==> src/rtl/floating_point_accumulator.sv <==
// Packet-sum reduction stage around a combinational float adder.
// Ports: in_* valid/ready element stream, out_* valid/ready packet result.

module floating_point_adder #(
  parameter int EXPONENT_WIDTH   = 8,
  parameter int MANTISSA_WIDTH   = 23,
  parameter int ROUND_TO_NEAREST = 1,
  parameter int ROUNDING_BITS    = 3
) (
  input  logic [EXPONENT_WIDTH+MANTISSA_WIDTH:0] a,
  input  logic [EXPONENT_WIDTH+MANTISSA_WIDTH:0] b,
  input  logic                                   subtract,
  output logic [EXPONENT_WIDTH+MANTISSA_WIDTH:0] result,
  output logic                                   underflow_flag,
  output logic                                   overflow_flag,
  output logic                                   invalid_operation_flag
);
  localparam int E  = EXPONENT_WIDTH;
  localparam int M  = MANTISSA_WIDTH;
  localparam int R  = ROUNDING_BITS;
  localparam int W  = E + M + 1;
  localparam int SW = M + 1 + R;
  localparam logic [E+1:0] EMAX = {2'b00, {E{1'b1}}};
  localparam logic [R-1:0] HALF = {1'b1, {(R-1){1'b0}}};

  logic          sa, sb, s_big, eff_sub, swap;
  logic          a_nan, b_nan, a_inf, b_inf;
  logic          round_up;
  logic [E-1:0]  ea, eb, e_big, e_small, diff, e_field;
  logic [M-1:0]  ma, mb;
  logic [SW-1:0] sig_big, sig_small, sig_sh, mask, norm;
  logic [SW:0]   sum;
  logic [E+1:0]  exp_r;
  logic [M+1:0]  mant_r;
  logic [R-1:0]  rem;
  int            msb, shift, lim;

  always_comb begin
    sa      = a[W-1];
    ea      = a[W-2:M];
    ma      = a[M-1:0];
    sb      = b[W-1] ^ subtract;
    eb      = b[W-2:M];
    mb      = b[M-1:0];
    a_nan   = (&ea) & (|ma);
    b_nan   = (&eb) & (|mb);
    a_inf   = (&ea) & ~(|ma);
    b_inf   = (&eb) & ~(|mb);
    eff_sub = sa ^ sb;
    swap    = b[W-2:0] > a[W-2:0];
    s_big   = swap ? sb : sa;
    e_big   = swap ? eb : ea;
    e_small = swap ? ea : eb;
    sig_big   = swap ? {|eb, mb, {R{1'b0}}}
                     : {|ea, ma, {R{1'b0}}};
    sig_small = swap ? {|ea, ma, {R{1'b0}}}
                     : {|eb, mb, {R{1'b0}}};
    // subnormals share the exponent of the smallest normal
    if (e_big == '0) e_big = E'(1);
    if (e_small == '0) e_small = E'(1);
    diff   = e_big - e_small;
    mask   = (SW'(1) << diff) - SW'(1);
    sig_sh = sig_small >> diff;
    sig_sh[0] = sig_sh[0] | (|(sig_small & mask));
    if (eff_sub) sum = {1'b0, sig_big} - {1'b0, sig_sh};
    else         sum = {1'b0, sig_big} + {1'b0, sig_sh};
    exp_r = {2'b00, e_big};
    msb   = 0;
    for (int i = 0; i < SW; i++)
      if (sum[i]) msb = i;
    norm  = sum[SW-1:0];
    shift = 0;
    lim   = 0;
    if (sum[SW]) begin
      norm    = sum[SW:1];
      norm[0] = norm[0] | sum[0];
      exp_r   = exp_r + 1'b1;
    end else begin
      // left shift limited so tiny results land as subnormals
      shift = SW - 1 - msb;
      lim   = int'(exp_r) - 1;
      if (shift > lim) shift = lim;
      norm  = norm << shift;
      exp_r = exp_r - (E+2)'(shift);
    end
    rem      = norm[R-1:0];
    round_up = (ROUND_TO_NEAREST != 0) &&
               ((rem > HALF) || ((rem == HALF) && norm[R]));
    mant_r   = {1'b0, norm[SW-1:R]} + (M+2)'(round_up);
    if (mant_r[M+1]) begin
      exp_r  = exp_r + 1'b1;
      mant_r = mant_r >> 1;
    end
    e_field = mant_r[M] ? exp_r[E-1:0] : E'(0);

    result                 = '0;
    underflow_flag         = 1'b0;
    overflow_flag          = 1'b0;
    invalid_operation_flag = 1'b0;
    if (a_nan | b_nan | (a_inf & b_inf & eff_sub)) begin
      result = {1'b1, {E{1'b1}}, 1'b1, {(M-1){1'b0}}};
      invalid_operation_flag = 1'b1;
    end else if (a_inf | b_inf) begin
      result = {a_inf ? sa : sb, {E{1'b1}}, {M{1'b0}}};
    end else if (sum == '0) begin
      result = {sa & sb, {(W-1){1'b0}}};
    end else if (exp_r >= EMAX) begin
      result        = {s_big, {E{1'b1}}, {M{1'b0}}};
      overflow_flag = 1'b1;
    end else begin
      result         = {s_big, e_field, mant_r[M-1:0]};
      underflow_flag = ~mant_r[M];
    end
  end
endmodule

module floating_point_accumulator #(
  parameter int EXPONENT_WIDTH   = 8,
  parameter int MANTISSA_WIDTH   = 23,
  parameter int ROUND_TO_NEAREST = 1,
  parameter int ROUNDING_BITS    = 3,
  parameter int COUNT_WIDTH      = 16
) (
  input  logic                                   clk,
  input  logic                                   rst_n,
  input  logic                                   in_valid,
  output logic                                   in_ready,
  input  logic [EXPONENT_WIDTH+MANTISSA_WIDTH:0] in_data,
  input  logic                                   in_subtract,
  input  logic                                   in_last,
  output logic                                   out_valid,
  input  logic                                   out_ready,
  output logic [EXPONENT_WIDTH+MANTISSA_WIDTH:0] out_data,
  output logic [COUNT_WIDTH-1:0]                 out_count,
  output logic                                   out_underflow,
  output logic                                   out_overflow,
  output logic                                   out_invalid
);
  localparam int W = EXPONENT_WIDTH + MANTISSA_WIDTH + 1;

  typedef enum logic {ACCUM, HOLD} state_t;

  state_t           state;
  logic             first;
  logic             accept;
  logic [W-1:0]     acc;
  logic [W-1:0]     add_res;
  logic             add_uf, add_of, add_inv;

  floating_point_adder #(
    .EXPONENT_WIDTH  (EXPONENT_WIDTH),
    .MANTISSA_WIDTH  (MANTISSA_WIDTH),
    .ROUND_TO_NEAREST(ROUND_TO_NEAREST),
    .ROUNDING_BITS   (ROUNDING_BITS)
  ) u_add (
    .a                     (acc),
    .b                     (in_data),
    .subtract              (in_subtract),
    .result                (add_res),
    .underflow_flag        (add_uf),
    .overflow_flag         (add_of),
    .invalid_operation_flag(add_inv)
  );

  // gated with rst_n so the block never advertises ready in reset
  assign in_ready  = rst_n & (state == ACCUM);
  assign out_valid = (state == HOLD);
  assign out_data  = acc;
  assign accept    = in_valid & in_ready;

  always_ff @(posedge clk or negedge rst_n) begin
    if (!rst_n) begin
      state         <= ACCUM;
      first         <= 1'b1;
      acc           <= '0;
      out_count     <= '0;
      out_underflow <= 1'b0;
      out_overflow  <= 1'b0;
      out_invalid   <= 1'b0;
    end else begin
      unique case (state)
        ACCUM: begin
          if (accept) begin
            if (first) begin
              acc   <= {in_data[W-1] ^ in_subtract,
                        in_data[W-2:0]};
              first <= 1'b0;
            end else begin
              acc           <= add_res;
              out_underflow <= out_underflow | add_uf;
              out_overflow  <= out_overflow | add_of;
              out_invalid   <= out_invalid | add_inv;
            end
            if (~&out_count) out_count <= out_count + 1'b1;
            if (in_last) state <= HOLD;
          end
        end
        HOLD: begin
          if (out_ready) begin
            state         <= ACCUM;
            first         <= 1'b1;
            acc           <= '0;
            out_count     <= '0;
            out_underflow <= 1'b0;
            out_overflow  <= 1'b0;
            out_invalid   <= 1'b0;
          end
        end
        default: state <= ACCUM;
      endcase
    end
  end
endmodule

==> config.mk <==
export PLATFORM = asap7
export DESIGN_NAME = floating_point_accumulator
export DESIGN_NICKNAME = d
export VERILOG_FILES = /design/src/rtl/floating_point_accumulator.sv
export SDC_FILE = /design/constraint.sdc
export NUM_CORES = 1
export LEC_CHECK = 0
export BUFFER_PORTS_ARGS = -buffer_cell BUFx3_ASAP7_75t_R
export CORE_UTILIZATION = 64
export CORNER = BC
export CTS_CLUSTER_DIAMETER = 10
export CTS_CLUSTER_SIZE = 14
export DETAILED_ROUTE_END_ITERATION = 12
export PLACE_DENSITY = 0.85
export SETUP_SLACK_MARGIN = 30.0
export SYNTH_ARGS = -nofsm -noshare
export SYNTH_HDL_FRONTEND = slang
export SYNTH_SLANG_ARGS = --single-unit
==> constraint.sdc <==
# times in ps, capacitances in fF
create_clock -name clk -period 2010 [get_ports clk]
set_clock_uncertainty 10 [all_clocks]
set_input_delay 201 -clock clk [delete_from_list [all_inputs] [get_ports clk]]
set_output_delay 201 -clock clk [all_outputs]
set_load 1 [all_outputs]
==> results of run 1 <==
## state kept, by name (all words and copies together) (netlist names)
register / cells
out_underflow: 1
out_data: 32
first: 1
out_valid: 1
out_count: 16
out_invalid: 1
out_overflow: 1
## cell usage in the layout, fill, tap and decap left out, types with 4 or more instances in the layout
cell type	Yosys	layout
BUFx4	0	5
AOI211x1	33	33
OR5x1	15	15
AND4x1	59	59
AO31x2	24	24
AO21x1	226	226
OR4x1	38	38
AO221x1	37	37
NAND3x1	13	13
NOR3x1	26	26
XNOR2x2	88	88
AOI221x1	13	13
OA21x2	97	97
OAI22x1	12	12
AND3x1	167	167
DFFASRHQNx1	53	53
OR2x2	64	64
OR3x1	108	108
AO211x2	20	20
AOI21x1	97	97
OA22x2	5	5
AND5x1	15	15
TIEHIx1	1	53
OA211x2	77	77
OA33x2	4	4
XOR2x2	50	50
MAJx2	24	24
NAND2x1	135	135
OA31x2	11	11
AO221x2	7	7
NOR2x1	67	67
BUFx3	28	94
INVx1	135	135
AND2x2	155	155
OAI21x1	52	52
AO32x1	25	25
AOI22x1	9	9
AO21x2	4	4
AO22x1	40	40
## cell families after synthesis
logic type,after synthesis,synth area share (%)
fa+ha+maj,27,1.541
flops,53,8.231
xor+xnor,141,9.282
buf+inv,280,7.215
simple gates,871,33.52
other cells,1,0.01792
compound gates,802,40.19
## worst max-delay path by stage
stage | from | endpoint | slack (ps) | cells after the start
global placement | in_data[27] | out_data[2]$_DFFE_PN0P_ | 181 | 48
global route | in_data[28] | out_data[8]$_DFFE_PN0P_ | 139 | 48
floorplan | in_data[29] | out_data[7]$_DFFE_PN0P_ | 489 | 54
finish | in_data[28] | out_data[7]$_DFFE_PN0P_ | 164 | 46
CTS | in_data[27] | out_data[7]$_DFFE_PN0P_ | 207 | 48
detailed placement | in_data[27] | out_data[7]$_DFFE_PN0P_ | 160 | 48
## metrics by stage
stage               cells  hold WS [ps]  instance area (um^2)
global route         2329         30.57                 248.3
finish               2329         30.63                 248.3
detailed placement   2321         29.03                 247.2
CTS                  2329         29.44                 248.3
floorplan            2227         27.35                 246.4
global placement     2321         29.25                 247.2
## final cells by class
class	instances	area, um^2	share of cell area, %
Clock inverter	2	0.3937	0.1585
Inverter	136	5.992	2.413
Tie cell	53	2.318	0.9336
Multi-Input combinational cell	1841	206.4	83.10
Clock buffer	6	0.7436	0.2995
Tap cell	144	4.199	1.691
Sequential cell	53	20.09	8.091
Timing Repair Buffer	94	8.223	3.312
## routing by layer
layer	vias up	wire, um
M1	8064	-
M5	14	241
M3	2567	3532
M4	293	1317
M2	12146	2092
M7	-	0
M6	0	8
## worst max-delay path: cells and delay by family
| kind | cells | cell delay (ps) |
|---|---|---|
| AO/OA/AOI/OAI | 20 | 672 |
| AND/OR/NAND/NOR | 17 | 610 |
| adder cells (fa/ha/maj) | 4 | 139 |
| buffers and inverters | 3 | 130 |
| XOR/XNOR | 2 | 59 |
==> flow_summary_export.csv, run 1 <==
group,metric,value,unit
sta,fin_crit_sh,91.86,%
drt,antenna_left,0,
sta,rsz0062_at_grt,"false",
sta,tightest_slew,227.1,ps
global_route,grt_pass1_wl,10630,um
clock_network,cts_setup_buffers,0,
synthesis,yosys-top-cells-area,"DFFASRHQNx1 8.2%, AO21x1 8.1%, AND3x1 6.0%",
placed_design,numPortBuffers,90,
drt,routedWlPerCell,3.088,um
critical_path,crit_path_top_delay_cell,"AND3x1",
sta,report.final.hold_viol_count,0,
clock_network,cts_resized,0,
critical_path,r2r_slack,250,ps
sta,fmax,0.5416,GHz
clock_network,clock_latency,46,ps
critical_path,cp_data_required_time,2033,ps
synthesis,ys_ff_latch,53,
floorplan,die_area,463.5,um^2
critical_path,startpoint_type,"primary input",
drt,drt_iter0_drc,554,
floorplan,row_count,72,
drt,route.detailed.drc,0,
sta,report.final.slew_viol_count,0,
global_route,grt_pass1_vias,19459,
synthesis,synth_seq_area_share,8.231,%
clock_network,clkTransAtPathRegs,26,ps
synthesis,mappedNetlistArea,244.1,um^2
synthesis,synthCells,2175,
synthesis,synth_common_cells,"226 x AO21x1, 167 x AND3x1, 155 x AND2x2",
clock_network,cts_hold_buf,0,
cells_and_area,post-route-util,65.52,%
floorplan,ios,91,
drt,drt_wl_total,7193,um
sta,setup_ws,163.6,ps
global_route,use_m2,40.20,%
synthesis,async_reset_ff_share,100.0,%
global_route,grt_use_total,17.92,%
critical_path,crit_top_cell,"OA21x2",
floorplan,start_util,64.41,%
placed_design,dp_slack,160.4,ps
sta,min_period,1846,ps
clock_network,numCtsBuffers,5,
status,status,"completed",
global_route,grt_max_degree,71,
drt,via_count,23084,
synthesis,synth_most_common_cell,"AO21x1",
synthesis,yosysWarnings,1,
critical_path,path_max_fanout,42,
placed_design,routabilityCongestion,0.6978,
global_route,use_m4,5.908,%
drt,via_per_inst,9.912,
clock_network,clock_path_buffers,2,
drt,drtPass1Iterations,7,
min_path,hold_start,"out_overflow$_DFFE_PN0P_",
critical_path,endpoint_kind,"flop",
min_path,min_to,"out_overflow$_DFFE_PN0P_",
critical_path,worst_r2r_path_depth,45,
synthesis,synth_top_cell_by_area,"DFFASRHQNx1",
cells_and_area,antenna_cells,0,
sta,setup_tns,0,ps
critical_path,critical_path_class,"primary input to flop",
synthesis,synth_top_flop_cell,"DFFASRHQNx1",
cells_and_area,layout.nets,2225,
clock_network,cts_sinks,53,
clock_network,cts_tree,"done",
cells_and_area,drive_gt1_share,34.37,%
critical_path,arrival,1869,ps
synthesis,synth_top_area_share,8.231,%
critical_path,crit_path_max_incr_delay,82,ps
placed_design,dp_hpwl,5769,um
clock_network,cts.root.buffer_cell,"BUFx4",
job,cap_violations,0,
floorplan,die_h,21.53,um
synthesis,syn_area_per_cell,0.1122,um^2
min_path,hold_path_class,"flop to flop",
global_route,overflow,0,
floorplan,core-area,379.0,um^2
cells_and_area,syn_to_final_growth,1.726,%
floorplan,fp.dieW,21.53,um
global_route,busiest_layer,"M2",
global_route,use_m3,37.45,%
critical_path,r2r_end,"out_data[7]$_DFFE_PN0P_",
sta,setup_viol,0,
sta,maxSlewHeadroom,29.04,%
clock_network,h-tree-depth,2,
critical_path,r2r-start,"out_data[27]$_DFFE_PN0P_",
synthesis,synth_cell_types,55,
min_path,min_path_cells,1,
cells_and_area,nFillCells,2013,
Power of run 1 is left out: the tool's default activity adds up to more than one toggle a clock period on the data nets, which glitch-free logic cannot reach.
==> run 2, diff against run 1 <==
--- a/config.mk
+++ b/config.mk
@@ -12,6 +12,7 @@
 export CTS_CLUSTER_SIZE = 14
 export DETAILED_ROUTE_END_ITERATION = 12
 export PLACE_DENSITY = 0.85
+export RECOVER_POWER = 25
 export SETUP_SLACK_MARGIN = 30.0
 export SYNTH_ARGS = -nofsm -noshare
 export SYNTH_HDL_FRONTEND = slang
==> run 2 against run 1 <==
  * Via count unchanged
  * Wire length unchanged
  * Fmax unchanged
  * Global-route usage unchanged
  * Final area about the same
  * Flip-flop and latch count unchanged
  * Utilization about the same
  * Register-to-register slack about the same
  * Die area unchanged
  * Largest cell class unchanged
==> flow_summary_export.csv, run 2 (same netlist as run 1, synthesis figures left out) <==
group,metric,value,unit
critical_path,path_max_fanout,42,
cells_and_area,mostFrequentLayoutCell,"AO21x1",
sta,maxSlewHeadroom,29.04,%
placed_design,numPortBuffers,90,
floorplan,die_area,463.5,um^2
cells_and_area,syn_to_final_growth,1.720,%
global_route,use_m2,40.20,%
placed_design,routabilityCongestion,0.6978,
critical_path,crit_path_top_delay_cell,"AND3x1",
clock_network,h-tree-depth,2,
floorplan,die_h,21.53,um
sta,rsz0062_at_grt,"false",
critical_path,crit_path_max_incr_delay,82,ps
drt,via_count,23084,
drt,dr_wl_m3,3532,um
clock_network,cts_tree,"done",
sta,tightest_slew,227.1,ps
sta,report.final.hold_viol_count,0,
drt,routedWlPerCell,3.088,um
global_route,use_m4,5.908,%
clock_network,clkTransAtPathRegs,26,ps
job,cap_violations,0,
clock_network,cts_sinks,53,
placed_design,dp_hpwl,5769,um
cells_and_area,drive_gt1_share,34.37,%
clock_network,cts_resized,0,
critical_path,critical_path_class,"primary input to flop",
cells_and_area,layout.nets,2225,
sta,setup_tns,0,ps
status,status,"completed",
sta,fin_crit_sh,91.86,%
global_route,grt_pass1_vias,19459,
clock_network,clock_path_buffers,2,
clock_network,cts_hold_buf,0,
clock_network,cts_setup_buffers,0,
clock_network,clock_latency,46,ps
drt,drt_iter0_drc,554,
global_route,use_m3,37.45,%
sta,report.final.slew_viol_count,0,
cells_and_area,antenna_cells,0,
floorplan,ios,91,
global_route,grt_max_degree,71,
drt,wl_m4,1317,um
floorplan,core-area,379.0,um^2
critical_path,endpoint_kind,"flop",
clock_network,numCtsBuffers,5,
critical_path,cp_data_required_time,2033,ps
drt,drtPass1Iterations,7,
drt,drt_wl_total,7193,um
floorplan,row_count,72,
cells_and_area,largest_reg_flops,32,
floorplan,fp.dieW,21.53,um
drt,via_per_inst,9.912,
global_route,overflow,0,
global_route,grt_use_total,17.92,%
cells_and_area,nFillCells,2013,
global_route,busiest_layer,"M2",
floorplan,start_util,64.41,%
critical_path,startpoint_type,"primary input",
min_path,hold_path_class,"flop to flop",
sta,min_period,1846,ps
cells_and_area,layout_common_cells,"226 x AO21x1, 167 x AND3x1, 155 x AND2x2",
global_route,grt_pass1_wl,10630,um
critical_path,crit_top_cell,"OA21x2",
sta,fmax,0.5416,GHz
drt,wl_m2,2092,um
sta,setup_viol,0,
drt,route.detailed.drc,0,
clock_network,cts.root.buffer_cell,"BUFx4",
critical_path,arrival,1869,ps
drt,antenna_left,0,
run 2: cell types whose count changed in the layout (fill, tap and decap cells not counted):
cell	change
BUFx2	+1
BUFx3	-1
run 2: cell type report:
| cell class | instances | area, um^2 | share of cell area, % |
|---|---|---|---|
| multi-input cells | 1841 | 206.4 | 83.11 |
| flip-flops and latches | 53 | 20.09 | 8.092 |
| repair buffers | 94 | 8.209 | 3.306 |
| inverters | 136 | 5.992 | 2.413 |
| well taps | 144 | 4.199 | 1.691 |
| tie cells | 53 | 2.318 | 0.9336 |
| clock buffers | 6 | 0.7436 | 0.2995 |
| clock inverters | 2 | 0.3937 | 0.1585 |
run 2: metal layers:
layer / part of all wire, % / up-vias
M7: 0 / -
M1: - / 8064
M5: 3.4 / 14
M3: 49 / 2567
M6: 0.11 / 0
M2: 29 / 12146
M4: 18 / 293
run 2: final timing paths:
| path | from | to | slack [ps] | cells after the start |
|---|---|---|---|---|
| max | in_data[28] | out_data[7]$_DFFE_PN0P_ | 164 | 46 |
| min | out_overflow$_DFFE_PN0P_ | out_overflow$_DFFE_PN0P_ | 31 | 1 |
| max reg2reg | out_data[27]$_DFFE_PN0P_ | out_data[7]$_DFFE_PN0P_ | 250 | 45 |
| min reg2reg | out_overflow$_DFFE_PN0P_ | out_overflow$_DFFE_PN0P_ | 31 | 1 |
| max in group asynchronous | rst_n | first$_DFFE_PN1P_ | 1750 | 1 |
| min in group asynchronous | rst_n | out_data[23]$_DFFE_PN0P_ | 180 | 1 |
run 2: stage by stage:
| step | area (um^2) | worst slack (ps) | instances | utilization [%] | hold WS [ps] |
|---|---|---|---|---|---|
| floorplan | 246.4 | 488.7 | 2227 | - | 27.35 |
| global placement | 247.2 | 181.2 | 2321 | 65.22 | 29.25 |
| detailed placement | 247.2 | 160.4 | 2321 | 65.22 | 29.03 |
| CTS | 248.3 | 206.9 | 2329 | 65.52 | 29.44 |
| global route | 248.3 | 139.1 | 2329 | 65.52 | 30.57 |
| finish | 248.3 | 163.6 | 2329 | 65.52 | 30.63 |
run 2: worst max-delay path: cells and delay by family:
family,cells,cell delay [ps]
AOI/OAI and AO/OA,20,672
and+or+nand+nor,17,610
adders and majority gates,4,139
buffers and inverters,3,130
xor gates and xnor gates,2,59
Power of run 2 is left out for the same reason.
==> run 3, diff against run 2 <==
--- a/config.mk
+++ b/config.mk
@@ -6,12 +6,15 @@
 export NUM_CORES = 1
 export LEC_CHECK = 0
 export BUFFER_PORTS_ARGS = -buffer_cell BUFx3_ASAP7_75t_R
-export CORE_UTILIZATION = 64
+export CELL_PAD_IN_SITES_DETAIL_PLACEMENT = 0
+export CELL_PAD_IN_SITES_GLOBAL_PLACEMENT = 2
+export CORE_UTILIZATION = 41
 export CORNER = BC
+export CTS_BUF_LIST = BUFx4_ASAP7_75t_R BUFx8_ASAP7_75t_R
 export CTS_CLUSTER_DIAMETER = 10
 export CTS_CLUSTER_SIZE = 14
 export DETAILED_ROUTE_END_ITERATION = 12
-export PLACE_DENSITY = 0.85
+export PLACE_DENSITY_LB_ADDON = 0.1
 export RECOVER_POWER = 25
 export SETUP_SLACK_MARGIN = 30.0
 export SYNTH_ARGS = -nofsm -noshare
==> run 3 against run 2 <==
  * Largest cell class unchanged
  * Critical path type unchanged
  * Final cell count up 1.5%
  * Register-to-register slack better by 15 ps
  * First-iteration DRC count down 8.8%
  * Setup slack better by 6.8 ps
  * Die area up 50%
  * Sequential share of layout area about the same
  * Flip-flop and latch count unchanged
  * Via count down 1.2%
==> flow_summary_export.csv, run 3 (same netlist as run 1, synthesis figures left out) <==
group,metric,value,unit
status,status,"completed",
job,cap_violations,0,
critical_path,endpoint_kind,"flop",
global_route,grt_max_degree,62,
global_route,grt_use_total,14.15,%
clock_network,clock_path_buffers,2,
placed_design,routabilityCongestion,0.6478,
placed_design,dp_slack,163.9,ps
sta,fin_crit_sh,91.52,%
clock_network,cts_resized,0,
placed_design,dp_hpwl,6892,um
cells_and_area,multi_input_area,206.4,um^2
critical_path,path_max_fanout,42,
clock_network,numCtsBuffers,5,
clock_network,cts.root.buffer_cell,"BUFx8",
drt,via_count,22809,
cells_and_area,syn_to_final_growth,2.168,%
drt,route.detailed.drc,0,
sta,fmax,0.5436,GHz
drt,drt_wl_total,8666,um
sta,tightest_slew,235.7,ps
floorplan,start_util,41.25,%
sta,report.final.slew_viol_count,0,
critical_path,worst_r2r_path_depth,46,
critical_path,startpoint_type,"primary input",
critical_path,crit_path_max_incr_delay,86,ps
min_path,hold_path_class,"flop to flop",
sta,setup_ws,170.3,ps
sta,setup_viol,0,
floorplan,die_h,26.40,um
critical_path,crit_top_cell,"OA21x2",
cells_and_area,largest_reg_flops,32,
floorplan,ios,91,
sta,setup_tns,0,ps
global_route,grt_pass1_wl,12150,um
sta,rsz0062_at_grt,"false",
drt,drtPass1Iterations,4,
critical_path,setup.worst_path.start,"in_data[28]",
sta,maxSlewHeadroom,26.35,%
clock_network,clock_latency,39,ps
cells_and_area,layout.nets,2225,
clock_network,h-tree-depth,2,
global_route,overflow,0,
critical_path,arrival,1855,ps
sta,min_period,1840,ps
min_path,min_path_cells,1,
sta,report.final.hold_viol_count,0,
clock_network,cts_tree,"done",
floorplan,fp.dieW,26.40,um
clock_network,cts_sinks,53,
cells_and_area,mostFrequentLayoutCell,"AO21x1",
critical_path,cp_data_required_time,2026,ps
drt,routedWlPerCell,3.664,um
critical_path,crit_path_top_delay_cell,"AND3x1",
floorplan,die_area,697.0,um^2
critical_path,r2r_slack,265,ps
drt,via_per_inst,9.644,
critical_path,critical_path_class,"primary input to flop",
placed_design,numPortBuffers,90,
global_route,grt_pass1_vias,18894,
critical_path,r2r_end,"out_data[3]$_DFFE_PN0P_",
clock_network,cts_setup_buffers,0,
critical_path,critPathCapture,"out_data[3]$_DFFE_PN0P_",
floorplan,core-area,591.8,um^2
cells_and_area,nFillCells,3252,
critical_path,r2r-start,"out_data[27]$_DFFE_PN0P_",
floorplan,row_count,90,
cells_and_area,seqCellArea,20.09,um^2
cells_and_area,layout_common_cells,"226 x AO21x1, 167 x AND3x1, 155 x AND2x2",
clock_network,clkTransAtPathRegs,15,ps
drt,drt_iter0_drc,505,
drt,antenna_left,0,
cells_and_area,antenna_cells,0,
clock_network,cts_hold_buf,0,
cells_and_area,drive_gt1_share,34.37,%
==> run 3: changes by cell type in the layout (fill, tap and decap cells not counted) <==
cell / previous run / this run
BUFx6f: 0 / 1
CKINVDCx5p33: 1 / 0
BUFx3: 93 / 92
INVx3: 1 / 2
BUFx12: 1 / 0
INVx5: 0 / 1
BUFx4: 5 / 0
BUFx8: 0 / 5
==> run 3: cell type report <==
type	instances	area share (%)
clock buffers	5	0.3508
well taps	180	2.105
flip-flops and latches	53	8.056
multi-input cells	1841	82.74
clock inverters	3	0.09939
tie cells	53	0.9296
repair buffers	94	3.315
inverters	136	2.403
==> run 3: layer usage <==
layer | global-route usage, % | vias to the layer above | wire length (um)
M1 | - | 8065 | -
M2 | 34.74 | 13004 | 3474
M3 | 28.72 | 1598 | 4173
M4 | 3.321 | 134 | 872
M5 | 1.353 | 4 | 123
M6 | 0.01775 | 4 | 1
M7 | 0.3027 | - | 21
==> run 3: per-stage QoR <==
| step | utilization, % | hold slack (ps) | cells | area, um^2 |
|---|---|---|---|---|
| CTS | 42.14 | 31.24 | 2365 | 249.4 |
| global placement | 41.95 | 30.89 | 2357 | 248.3 |
| floorplan | - | 27.35 | 2227 | 246.4 |
| finish | 42.14 | 31.62 | 2365 | 249.4 |
| global route | 42.14 | 33.11 | 2365 | 249.4 |
| detailed placement | 41.95 | 30.98 | 2357 | 248.3 |
==> run 3: worst max-delay path, delay by kind of cell <==
| family | cells | cell delay (ps) |
|---|---|---|
| simple gates | 17 | 615 |
| compound gates | 20 | 601 |
| buf+inv | 4 | 173 |
| fa+ha+maj | 4 | 143 |
| xor+xnor | 2 | 58 |
==> run 3: how the worst min path moves through the flow <==
stage                                   startpoint                  endpoint  slack [ps]
after floorplan           out_overflow$_DFFE_PN0P_  out_overflow$_DFFE_PN0P_          27
after global placement     out_invalid$_DFFE_PN0P_   out_invalid$_DFFE_PN0P_          31
after detailed placement  out_overflow$_DFFE_PN0P_  out_overflow$_DFFE_PN0P_          31
after CTS                 out_overflow$_DFFE_PN0P_  out_overflow$_DFFE_PN0P_          31
after global routing       out_invalid$_DFFE_PN0P_   out_invalid$_DFFE_PN0P_          33
final                      out_invalid$_DFFE_PN0P_   out_invalid$_DFFE_PN0P_          32
Power of run 3 is left out for the same reason.
